## src/rtl/pipe_skid_stage_if.sv

```systemverilog
// Handshake bundle for pipe_skid_stage: upstream valid/ready/data, downstream
// valid/ready/data, synchronous flush and the stall-counter observation port.
// master: the environment around the stage; slave: the stage itself.
interface pipe_skid_stage_if #(
  parameter int DW   = 32,
  parameter int CNTW = 16
);
  logic            flush_i;
  logic            in_valid_i;
  logic            in_ready_o;
  logic [DW-1:0]   in_data_i;
  logic            out_valid_o;
  logic            out_ready_i;
  logic [DW-1:0]   out_data_o;
  logic [CNTW-1:0] stall_cnt_o;

  modport master (
    output flush_i, in_valid_i, in_data_i, out_ready_i,
    input  in_ready_o, out_valid_o, out_data_o, stall_cnt_o
  );

  modport slave (
    input  flush_i, in_valid_i, in_data_i, out_ready_i,
    output in_ready_o, out_valid_o, out_data_o, stall_cnt_o
  );
endinterface

```

## src/rtl/pipe_skid_stage.sv

```systemverilog
// pipe_skid_stage: two-entry elastic pipeline register (main + skid) with a
// valid/ready handshake on both sides. in_ready_o, out_valid_o and out_data_o
// are taken straight from registers, so no input reaches an output through
// combinational logic. The skid entry catches the beat that was already in
// flight when downstream stalls; flush_i empties the stage synchronously.
//
// Optional feature: define PIPE_SKID_STALL_CNT_EN to build a saturating
// downstream-stall cycle counter on stall_cnt_o; otherwise stall_cnt_o is 0.
module pipe_skid_stage #(
  parameter int DW   = 32,
  parameter int CNTW = 16
) (
  input  logic              clk,
  input  logic              rst_n,
  pipe_skid_stage_if.slave  bus
);

  typedef enum logic [1:0] {
    EMPTY = 2'd0,
    BUSY  = 2'd1,
    FULL  = 2'd2
  } state_t;

  state_t          state_r;
  state_t          state_nxt_s;
  logic [DW-1:0]   main_r;
  logic [DW-1:0]   skid_r;
  logic [DW-1:0]   main_d_s;
  logic            load_main_s;
  logic            load_skid_s;
  logic            main_from_skid_s;
  logic            in_ready_s;
  logic            out_valid_s;
  logic            in_fire_s;
  logic            out_fire_s;

  // Handshake qualifiers derived only from the state register.
  assign in_ready_s  = (state_r != FULL);
  assign out_valid_s = (state_r != EMPTY);
  assign in_fire_s   = bus.in_valid_i & in_ready_s;
  assign out_fire_s  = out_valid_s & bus.out_ready_i;

  assign bus.in_ready_o  = in_ready_s;
  assign bus.out_valid_o = out_valid_s;
  assign bus.out_data_o  = main_r;

  // Next-state and data-register enables; flush overrides every transition.
  always_comb begin
    state_nxt_s      = state_r;
    load_main_s      = 1'b0;
    load_skid_s      = 1'b0;
    main_from_skid_s = 1'b0;
    if (bus.flush_i) begin
      state_nxt_s = EMPTY;
    end else begin
      case (state_r)
        EMPTY: begin
          if (in_fire_s) begin
            state_nxt_s = BUSY;
            load_main_s = 1'b1;
          end else begin
            state_nxt_s = EMPTY;
          end
        end
        BUSY: begin
          if (in_fire_s && out_fire_s) begin
            state_nxt_s = BUSY;
            load_main_s = 1'b1;
          end else if (in_fire_s) begin
            state_nxt_s = FULL;
            load_skid_s = 1'b1;
          end else if (out_fire_s) begin
            state_nxt_s = EMPTY;
          end else begin
            state_nxt_s = BUSY;
          end
        end
        FULL: begin
          // in_ready is low here, so only the output side can move.
          if (out_fire_s) begin
            state_nxt_s      = BUSY;
            load_main_s      = 1'b1;
            main_from_skid_s = 1'b1;
          end else begin
            state_nxt_s = FULL;
          end
        end
        default: begin
          state_nxt_s = EMPTY;
        end
      endcase
    end
  end

  // Main register is refilled either from upstream or by promoting the skid entry.
  assign main_d_s = main_from_skid_s ? skid_r : bus.in_data_i;

  // State register.
  always_ff @(posedge clk or negedge rst_n) begin
    if (!rst_n) begin
      state_r <= EMPTY;
    end else begin
      state_r <= state_nxt_s;
    end
  end

  // Main data register, clock-enabled by load_main_s.
  always_ff @(posedge clk or negedge rst_n) begin
    if (!rst_n) begin
      main_r <= {DW{1'b0}};
    end else if (load_main_s) begin
      main_r <= main_d_s;
    end
  end

  // Skid data register, clock-enabled by load_skid_s.
  always_ff @(posedge clk or negedge rst_n) begin
    if (!rst_n) begin
      skid_r <= {DW{1'b0}};
    end else if (load_skid_s) begin
      skid_r <= bus.in_data_i;
    end
  end

`ifdef PIPE_SKID_STALL_CNT_EN
  logic [CNTW-1:0] stall_cnt_r;
  logic            stall_s;

  assign stall_s = out_valid_s & ~bus.out_ready_i;

  // Saturating stall counter; only rst_n clears it, flush leaves it alone.
  always_ff @(posedge clk or negedge rst_n) begin
    if (!rst_n) begin
      stall_cnt_r <= {CNTW{1'b0}};
    end else if (stall_s && (stall_cnt_r != {CNTW{1'b1}})) begin
      stall_cnt_r <= stall_cnt_r + {{(CNTW-1){1'b0}}, 1'b1};
    end
  end

  assign bus.stall_cnt_o = stall_cnt_r;
`else
  assign bus.stall_cnt_o = {CNTW{1'b0}};
`endif

endmodule

```

## src/flat_wrapper.sv

```systemverilog
// flat-port wrapper written by rule: the top's interface ports become plain ports
module pipe_skid_stage_flat 
#(
  parameter int DW   = 32,
  parameter int CNTW = 16
)
  (clk, rst_n, bus_flush_i, bus_in_valid_i, bus_in_data_i, bus_out_ready_i, bus_in_ready_o, bus_out_valid_o, bus_out_data_o, bus_stall_cnt_o);
  pipe_skid_stage_if #(.DW(DW), .CNTW(CNTW)) bus_i ();
  input  logic clk;
  input  logic rst_n;
  input wire logic [$bits(bus_i.flush_i)-1:0] bus_flush_i;
  input wire logic [$bits(bus_i.in_valid_i)-1:0] bus_in_valid_i;
  input wire logic [$bits(bus_i.in_data_i)-1:0] bus_in_data_i;
  input wire logic [$bits(bus_i.out_ready_i)-1:0] bus_out_ready_i;
  output wire logic [$bits(bus_i.in_ready_o)-1:0] bus_in_ready_o;
  output wire logic [$bits(bus_i.out_valid_o)-1:0] bus_out_valid_o;
  output wire logic [$bits(bus_i.out_data_o)-1:0] bus_out_data_o;
  output wire logic [$bits(bus_i.stall_cnt_o)-1:0] bus_stall_cnt_o;
  assign bus_i.flush_i = bus_flush_i;
  assign bus_i.in_valid_i = bus_in_valid_i;
  assign bus_i.in_data_i = bus_in_data_i;
  assign bus_i.out_ready_i = bus_out_ready_i;
  assign bus_in_ready_o = bus_i.in_ready_o;
  assign bus_out_valid_o = bus_i.out_valid_o;
  assign bus_out_data_o = bus_i.out_data_o;
  assign bus_stall_cnt_o = bus_i.stall_cnt_o;
  pipe_skid_stage #(.DW(DW), .CNTW(CNTW)) u_core (.clk(clk), .rst_n(rst_n), .bus(bus_i));
endmodule
```

## config.mk

```make
export PLATFORM = asap7
export DESIGN_NAME = pipe_skid_stage_flat
export DESIGN_NICKNAME = d
export VERILOG_FILES = /design/src/rtl/pipe_skid_stage_if.sv /design/src/rtl/pipe_skid_stage.sv /design/src/flat_wrapper.sv
export SDC_FILE = /design/constraint.sdc
export NUM_CORES = 1
export LEC_CHECK = 0
export BUFFER_PORTS_ARGS = -buffer_cell BUFx2_ASAP7_75t_R
export CAP_MARGIN = 15
export CORE_ASPECT_RATIO = 1.1
export CORE_MARGIN = 1.2
export CORE_UTILIZATION = 27
export CORNER = WC
export CTS_BUF_LIST = BUFx4_ASAP7_75t_R BUFx8_ASAP7_75t_R
export DETAILED_ROUTE_END_ITERATION = 8
export GPL_TIMING_DRIVEN = 0
export PLACE_DENSITY = 0.48
export SYNTH_ARGS = -nofsm -noshare
export SYNTH_HDL_FRONTEND = slang
export SYNTH_SLANG_ARGS = --single-unit
```

## constraint.sdc

```tcl
# times in ps, capacitances in fF
create_clock -name clk -period 330 [get_ports clk]
set_input_delay 49.5 -clock clk [delete_from_list [all_inputs] [get_ports clk]]
set_output_delay 49.5 -clock clk [all_outputs]
set_load 0.5 [all_outputs]
```

==> impl_metrics.ini, run 1 <==
[status]
status = finished, violations left
failed_checks = negative setup slack

[critical_path]
worst-path-max-fanout = 10
start_kind = flip-flop
rr_worst_depth = 6
crit_path_start = u_core.state_r[1]
r2r_slack_ps = -70
rr_startpoint = u_core.state_r[1]
setup.worst_path.end_class = flip-flop
reg2reg_to = u_core.bus.out_data_o[25]
worst_ep_arrival_time_ps = 465
endpoint = u_core.bus.out_data_o[25]
worstPathRequired_ps = 395
critPathKind = reg -> reg

[sta]
max_clock_freq_ghz = 2.50
setup_violations = 66
worst_slew_pin_slew_ps = 68.3
slew_violations = 0
rsz0062_at_grt = yes
max_slew_margin_pct = 78.7
fin_crit_ps = 400
finalCritPeriodShare_pct = 121
fin_ws_ps = -69.9
whs_ps = 15.2
skew_ps = 6.07
hold_viol = 0
fin_setup_tns_ps = -3790

[hold_path]
worst_hold_startpoint = bus_in_data_i[26]
holdCritPathClass = in -> reg

[clock_tree]
clock_latency_ps = 92
cts.clk_slew.worst_paths_ps = 34
numCtsBuffers = 9
cts_sinks = 66
root_buffer = BUFx4
htree_levels = 3
cts_tree = done
clk_path_buf_depth = 2

[synth]
syn_area_per_cell_um2 = 0.134
ys_async_sr_fraction_pct = 100
syn_inst = 395
ys_types = 22
ys_seq_elements = 66
syn-cell-area_um2 = 52.8
synthFlopType = DFFASRHQNx1
synth_top_area_share_pct = 47.4
yosys_warnings = 1
synth_top_cell_by_area = DFFASRHQNx1
yosys-top-cells-area = DFFASRHQNx1 (47%), OA21x2 (13%), AO21x1 (11%), AND5x1 (7.1%), NAND2x1 (6.0%)
yosys-top-cells-count = INVx1 (67), DFFASRHQNx1 (66), OA21x2 (66), AO21x1 (65), NAND2x1 (36)
yosysMostFrequentCell = INVx1
synth-seq-area-share_pct = 47.4

[routing]
detailedRoute.firstPassIterationCount = 4
routed_wl_um = 1400
m3_length_um = 676
route.m4.wl_um = 85
drcViolationCount = 0
wl_per_cell_um = 1.92
drt_iter0_drc = 107
viasPerCell = 5.91
m2_length_um = 567
num_vias = 4305
final_antenna_net_count = 0

[floorplan]
die_h_um = 17.1
dieArea_um2 = 269
io_pins = 87
dieWidth_um = 15.7
rows = 53
core-area_um2 = 190
initial_core_util_pct = 27.8

[layout]
syn2layout_area_growth_pct = 42.3
fin_area_um2 = 75.2
drive_gt1_share_pct = 48.7
fin_nets = 654
num_antenna_cells = 0
fillers = 1027

[global_routing]
gr-total-overflow = 0
grt_use_total_pct = 6.47
grt_pass1_wl_um = 2150
grt_pass1_vias = 4213
grt_max_degree = 27

[place]
port_buffers = 70
postPlaceCellArea_um2 = 67.5
gp_congestion = 0.549
hpwl_um = 1000

[power]
power_density_nw_per_um2 = 7780
max-vdd-ir-drop_mv = 1.77
leakage_uw = 0.799

[flow_run]
cap_violations = 0
placed cells by master (no fill, tap or decap), drive strengths merged:
| cell | n |
|---|---|
| OR3 | 1 |
| AND3 | 1 |
| TIELO | 16 |
| AND2 | 1 |
| BUF | 193 |
| AO21 | 66 |
| NAND2 | 37 |
| OAI21 | 1 |
| DFFASRHQN | 66 |
| NOR2 | 1 |
| OR4 | 2 |
| INV | 72 |
| OA211 | 1 |
| AND5 | 32 |
| OA21 | 66 |
| TIEHI | 66 |
cells by family after synthesis:
kind of cell | share of synthesized area, %
AND/OR/NAND/NOR | 14.4
flip-flops | 47.4
AO/OA/AOI/OAI | 24.2
other | 0.166
buffers and inverters | 13.9
sequential cells by signal (all words and copies together) (netlist names):
signal and cells:
u_core.state_r 2, u_core.skid_r 32, u_core.bus.out_data_o 32
layer usage:
layer,global-route usage (%),vias up,part of all wire [%]
M7,0,-,0
M6,0,0,0
M5,2.75,0,4.9
M4,1.70,72,6.1
M3,13.2,205,48
M2,13.9,2361,41
M1,-,1667,-
repair_timing:
item / 4_1_cts / 5_1_grt
pin swaps: 4 / 4
setup buffers: 8 / 11
hold buffers: 36 / 0
endpoints found under the setup margin: 68 / 66
gates resized for setup: 21 / 15
hold endpoints to repair: 57 / 0
gates cloned: 4 / 1
stage by stage:
stage                     total power, uW  std cells  utilization, %  worst slack (ps)
after floorplan                       394        475               -             -38.1
after global placement                438        651            35.1             -83.6
after detailed placement              442        654            35.5             -82.9
after CTS                             586        718            38.8             -73.4
after global routing                  611        728            39.5             -81.4
final                                 585        728            39.5             -69.9
critical path, cell delays in order (launching register included):
cell,delay (ps)
DFFASRHQNx1,98
BUFx3,41
OA211x2,54
AO21x2,55
NAND2x2,41
BUFx6f,44
OA21x2,35
power breakdown:
part           switching (uW)  internal [uW]  leakage [uW]
sequential               29.5            228         0.178
combinational            76.3            116         0.593
clock                    68.1           65.8        0.0290
total                     174            410         0.799
worst min path at each step:
stage	to	slack [ps]	depth (start not counted)
CTS	u_core.skid_r[28]	10	3
detailed placement	u_core.bus.out_data_o[7]	73	2
finish	u_core.skid_r[26]	15	3
global placement	u_core.state_r[0]	79	2
floorplan	u_core.bus.out_data_o[0]	21	0
global route	u_core.skid_r[26]	6	3
final cells by class:
cell class / instances / area, um2 / area share, %
sequential: 66 / 25.0 / 33.3
multi-input combinational: 209 / 22.3 / 29.6
timing repair buffer: 133 / 11.4 / 15.1
buffer: 48 / 5.06 / 6.73
tie: 82 / 3.59 / 4.77
tap: 106 / 3.09 / 4.11
inverter: 68 / 3.03 / 4.03
clock buffer: 12 / 1.44 / 1.92
clock inverter: 4 / 0.292 / 0.388
Note: power is estimated with default switching activity, not from simulation.
==> run 2: changes to the inputs <==
==> constraint.sdc (replaced) <==
# times in ps, capacitances in fF
create_clock -name clk -period 352 [get_ports clk]
set_input_delay 52.8 -clock clk [delete_from_list [all_inputs] [get_ports clk]]
set_output_delay 52.8 -clock clk [all_outputs]
set_load 0.5 [all_outputs]
==> run 2 against run 1 <==
Effect of this change:
- non-clock buffer count shrank 9
- critical path type unchanged
- clock power shrank 7%
- clock skew grew 0.58 ps
- routed wire length shrank 1.8%
- the run still ends with negative setup slack unresolved
- cell count shrank 1.2%
- highest routed layer unchanged
- die area is the same
==> impl_metrics.ini, run 2 (synthesis results as in run 1) <==
[routing]
final_antenna_net_count = 0
detailedRoute.firstPassIterationCount = 4
drt_iter0_drc = 54
routed_wl_um = 1380
wl_per_cell_um = 1.91
viasPerCell = 5.81
num_vias = 4178
drcViolationCount = 0

[sta]
rsz0062_at_grt = yes
skew_ps = 6.66
finalCritPeriodShare_pct = 114
worst_slew_pin_slew_ps = 119
max_slew_margin_pct = 62.9
setup_violations = 66
fin_crit_ps = 400
slew_violations = 0
fin_ws_ps = -48.4
max_clock_freq_ghz = 2.50
fin_setup_tns_ps = -2781
hold_viol = 0

[critical_path]
setup.worst_path.end_class = flip-flop
start_kind = flip-flop
worst-path-max-fanout = 10
worstPathRequired_ps = 415
critPathKind = reg -> reg
rr_worst_depth = 7
worst_ep_arrival_time_ps = 464

[clock_tree]
root_buffer = BUFx4
clk_path_buf_depth = 2
cts.clk_slew.worst_paths_ps = 34
htree_levels = 3
clock_latency_ps = 93
cts_tree = done
numCtsBuffers = 9
cts_sinks = 66

[power]
max-vdd-ir-drop_mv = 1.50
switching_share_pct = 29.9
leakage_uw = 0.756
clockPowerShare_pct = 22.9
p_sw_uw = 161
p_comb_share_pct = 32.7
power_density_nw_per_um2 = 7360
power_frac_seq_pct = 44.4
p_int_uw = 378

[floorplan]
initial_core_util_pct = 27.8
io_pins = 87
die_h_um = 17.1
dieArea_um2 = 269
dieWidth_um = 15.7
core-area_um2 = 190
rows = 53

[layout]
syn2layout_area_growth_pct = 38.9
fin_nets = 645
mostFrequentLayoutCell = BUFx2
drive_gt1_share_pct = 46.8
mostFrequentLayoutCells = BUFx2 (142), INVx1 (66), OA21x2 (66), DFFASRHQNx1 (66), TIEHIx1 (66)
fillers = 1010
num_antenna_cells = 0
fin_util_pct = 38.6

[place]
hpwl_um = 979
pre_cts_slack_ps = -64.1
port_buffers = 70
gp_congestion = 0.535

[global_routing]
gr-total-overflow = 0
grt_max_degree = 27
grt_pass1_vias = 4133
grt_use_total_pct = 6.44
grt_pass1_wl_um = 2140

[flow_run]
cap_violations = 0

[status]
status = finished, violations left
failed_checks = negative setup slack

[hold_path]
holdCritPathClass = in -> async
==> run 2: cell count changes in the layout (fill, tap and decap cells not counted), sizes merged <==
cell  before  now
BUF      193  184
==> run 2: repair_timing <==
| item | in CTS | in global routing |
|---|---|---|
| endpoints found under the setup margin | 68 | 66 |
| gates cloned | 3 | 0 |
| endpoints found under the hold margin | 49 | 0 |
| hold buffers | 36 | 0 |
| setup buffers | 11 | 0 |
| resized for setup | 21 | 4 |
| pin swaps | 2 | 0 |
==> run 2: cell type report <==
| cell class | count | area [um2] | area share (%) |
|---|---|---|---|
| sequential | 66 | 25.0 | 34.1 |
| multi-input combinational | 209 | 21.9 | 29.8 |
| timing repair buffer | 122 | 10.0 | 13.7 |
| buffer | 50 | 5.09 | 6.94 |
| tie | 82 | 3.59 | 4.89 |
| tap | 106 | 3.09 | 4.21 |
| inverter | 68 | 3.02 | 4.11 |
| clock buffer | 12 | 1.37 | 1.87 |
| clock inverter | 4 | 0.306 | 0.417 |
==> run 2: worst max-delay path, stage by stage (launching register included) <==
cell and delay (ps):
DFFASRHQNx1 106, BUFx6f 39, BUFx6f 26, OR4x1 61
BUFx6f 45, BUFx12f 38, NAND2x1 18, OA21x2 35
==> run 2: layer usage <==
layer  vias to the layer above  wire, um  GRT usage [%]
M7                           -         0              0
M6                           0         0              0
M5                           0        55           2.45
M4                          53       106           2.13
M3                         205       658           13.1
M2                        2271       554           13.8
M1                        1649         -              -
==> run 2: per-stage QoR <==
| stage | area (um2) | instances | hold WS (ps) | power, uW |
|---|---|---|---|---|
| final | 73.4 | 719 | 5.81 | 540 |
| after global routing | 73.4 | 719 | 0.306 | 563 |
| after CTS | 73.2 | 719 | 2.62 | 543 |
| after floorplan | 58.1 | 475 | 24.6 | 366 |
| after global placement | 66.3 | 651 | 78.8 | 407 |
| after detailed placement | 66.9 | 653 | 71.3 | 410 |
==> run 2: final timing paths <==
kind                                   startpoint                       end  slack (ps)
min in group clk                bus_in_data_i[26]         u_core.skid_r[26]          17
worst max register to register  u_core.state_r[0]         u_core.skid_r[18]         -48
max in group asynchronous                   rst_n          u_core.skid_r[9]         282
worst min register to register  u_core.skid_r[14]         u_core.skid_r[14]         103
worst max-delay path            u_core.state_r[0]         u_core.skid_r[18]         -48
worst min-delay path                        rst_n  u_core.bus.out_data_o[7]           6
==> run 2: power by group through the flow <==
stage | clock [uW] | combinational, uW | sequential (uW)
2_1_floorplan | 0 | 124 | 242
4_1_cts | 126 | 177 | 239
6_report | 124 | 176 | 240
5_1_grt | 133 | 188 | 242
3_5_place_dp | 0 | 167 | 244
3_3_place_gp | 0 | 164 | 244
==> run 3: changes to the inputs <==
==> constraint.sdc (replaced) <==
# times in ps, capacitances in fF
create_clock -name clk -period 352 [get_ports clk]
set_input_delay 70.4 -clock clk [delete_from_list [all_inputs] [get_ports clk]]
set_output_delay 70.4 -clock clk [all_outputs]
set_load 0.5 [all_outputs]
==> run 3 against run 2 <==
Effect of this change:
- the run still ends with negative setup slack unresolved
- utilization is 0.61 points lower
- die area stayed put
- critical path depth is 1 lower
- setup slack worse by 1.6 ps
- clock skew is 0.17 ps lower
- global-route usage hardly changed
- cell count is 4.0% lower
- maximum frequency is 0.41% lower
- worst hold slack worse by 0.82 ps
- sequential share of layout area is 0.54 points higher
- first-iteration DRC count is 3.7% higher
- via count is 1.7% lower
- critical path type unchanged
- largest power group unchanged
- highest routed layer unchanged
==> impl_metrics.ini, run 3 (synthesis results as in run 1) <==
[status]
status = finished, violations left
failed_checks = negative setup slack

[routing]
drcViolationCount = 0
final_antenna_net_count = 0
wl_per_cell_um = 2.02
routed_wl_um = 1390
viasPerCell = 5.95
detailedRoute.firstPassIterationCount = 4
drt_iter0_drc = 56
num_vias = 4106

[layout]
fillers = 995
syn2layout_area_growth_pct = 36.7
num_antenna_cells = 0
mostFrequentLayoutCells = BUFx2 (107), INVx1 (66), OA21x2 (66), DFFASRHQNx1 (66), TIEHIx1 (66)
multi_input_area_um2 = 22.2
fin_nets = 616
drive_gt1_share_pct = 45.0
fin_area_um2 = 72.2
mostFrequentLayoutCell = BUFx2
finalNonFillerCells = 690
regArea_um2 = 25.0

[place]
placedCellCount = 653
gp_congestion = 0.535
postPlaceCellArea_um2 = 66.9
port_buffers = 70
pre_cts_slack_ps = -64.1
hpwl_um = 979

[critical_path]
path_delay_family = compound AO/OA/AOI/OAI gates
cp_slowest_cell = DFFASRHQNx1
rr_startpoint = u_core.state_r[1]
path_buf_inv = 2
crit_path_start = u_core.state_r[1]
start_kind = flip-flop
worstPathRequired_ps = 418
worst_ep_arrival_time_ps = 469
endpoint = u_core.bus.out_data_o[21]
slowest_delay_ps = 105
rr_worst_depth = 6
reg2reg_to = u_core.bus.out_data_o[21]
worst-path-max-fanout = 10
critPathKind = reg -> reg
r2r_slack_ps = -50
setup.worst_path.end_class = flip-flop
path_depth = 6
cp_cell_sequence = BUFx3 -> OA211x2 -> AO21x2 -> NAND2x2 -> BUFx6f -> OA21x2

[sta]
max_clock_freq_ghz = 2.49
fin_crit_ps = 402
worst_slew_pin_slew_ps = 111
rsz0062_at_grt = yes
skew_ps = 6.49
slew_violations = 0
max_slew_margin_pct = 65.2
finalCritPeriodShare_pct = 114
hold_viol = 0
fin_ws_ps = -50.1
setup_violations = 67

[power]
p_int_uw = 379
switching_share_pct = 30.0
power_frac_seq_pct = 44.4
p_sw_uw = 163
max-vdd-ir-drop_mv = 1.57
leakage_uw = 0.751
p_comb_share_pct = 32.6
finalPower_uw = 542
power_density_nw_per_um2 = 7510
clockPowerShare_pct = 22.9

[global_routing]
grt_pass1_vias = 3988
gr-total-overflow = 0
grt_pass1_wl_um = 2120
grt_use_total_pct = 6.46
grt_max_degree = 27

[clock_tree]
clock_latency_ps = 93
cts_sinks = 66
numCtsBuffers = 9
htree_levels = 3
cts.clk_slew.worst_paths_ps = 34
root_buffer = BUFx4
clk_path_buf_depth = 2
cts_tree = done

[floorplan]
dieWidth_um = 15.7
rows = 53
dieArea_um2 = 269
core-area_um2 = 190
initial_core_util_pct = 27.8
die_h_um = 17.1
io_pins = 87

[hold_path]
holdCritPathClass = in -> async

[flow_run]
cap_violations = 0
==> run 3: cell types whose count changed in the layout (fill, tap and decap cells not counted) <==
cell and delta:
BUFx3 +2, NAND2x1 -5, NAND2x2 +5, BUFx6f +1
BUFx12f +3, BUFx2 -35
==> run 3: per-layer routing <==
| metal | vias up | GRT usage, % | wire length, um |
|---|---|---|---|
| M7 | - | 0 | 0 |
| M6 | 0 | 0 | 0 |
| M5 | 0 | 2.75 | 66 |
| M4 | 58 | 2.29 | 115 |
| M3 | 212 | 13.1 | 664 |
| M2 | 2245 | 13.5 | 546 |
| M1 | 1591 | - | - |
==> run 3: worst min path at each step <==
stage / from / endpoint / slack, ps
floorplan: rst_n / u_core.bus.out_data_o[0] / 42
global placement: bus_flush_i / u_core.state_r[0] / 96
detailed placement: rst_n / u_core.bus.out_data_o[6] / 89
CTS: rst_n / u_core.skid_r[7] / 2
global route: rst_n / u_core.skid_r[7] / 0.7
finish: rst_n / u_core.bus.out_data_o[6] / 5
==> run 3: cell type report <==
class / count / share of cell area, %
repair buffers: 93 / 11.6
tie cells: 82 / 4.97
multi-input cells: 209 / 30.7
inverters: 68 / 4.18
well taps: 106 / 4.28
plain buffers: 50 / 7.29
flip-flops and latches: 66 / 34.6
clock inverters: 4 / 0.424
clock buffers: 12 / 1.90
==> run 3: timing repair <==
item / in CTS / in global routing
setup endpoints to repair: 68 / 67
gates cloned: 5 / 0
setup buffers: 10 / 4
endpoints found under the hold margin: 17 / 0
pin swaps: 4 / 1
gates resized for setup: 39 / 9
hold buffers: 2 / 0
==> run 3: power by group through the flow <==
stage               logic (uW)  registers [uW]  clock network [uW]
global placement           164             244                   0
floorplan                  124             242                   0
CTS                        176             241                 126
global route               188             243                 133
finish                     177             241                 124
detailed placement         167             244                   0
==> run 3: stage by stage <==
step | setup TNS, ps | hold WS (ps) | utilization, %
after global routing | -3551 | 0.714 | 38.0
after global placement | -2735 | 96.4 | 34.9
after detailed placement | -2810 | 88.9 | 35.2
final | -3040 | 4.98 | 38.0
after floorplan | -689 | 42.2 | -
after CTS | -2910 | 1.55 | 37.6
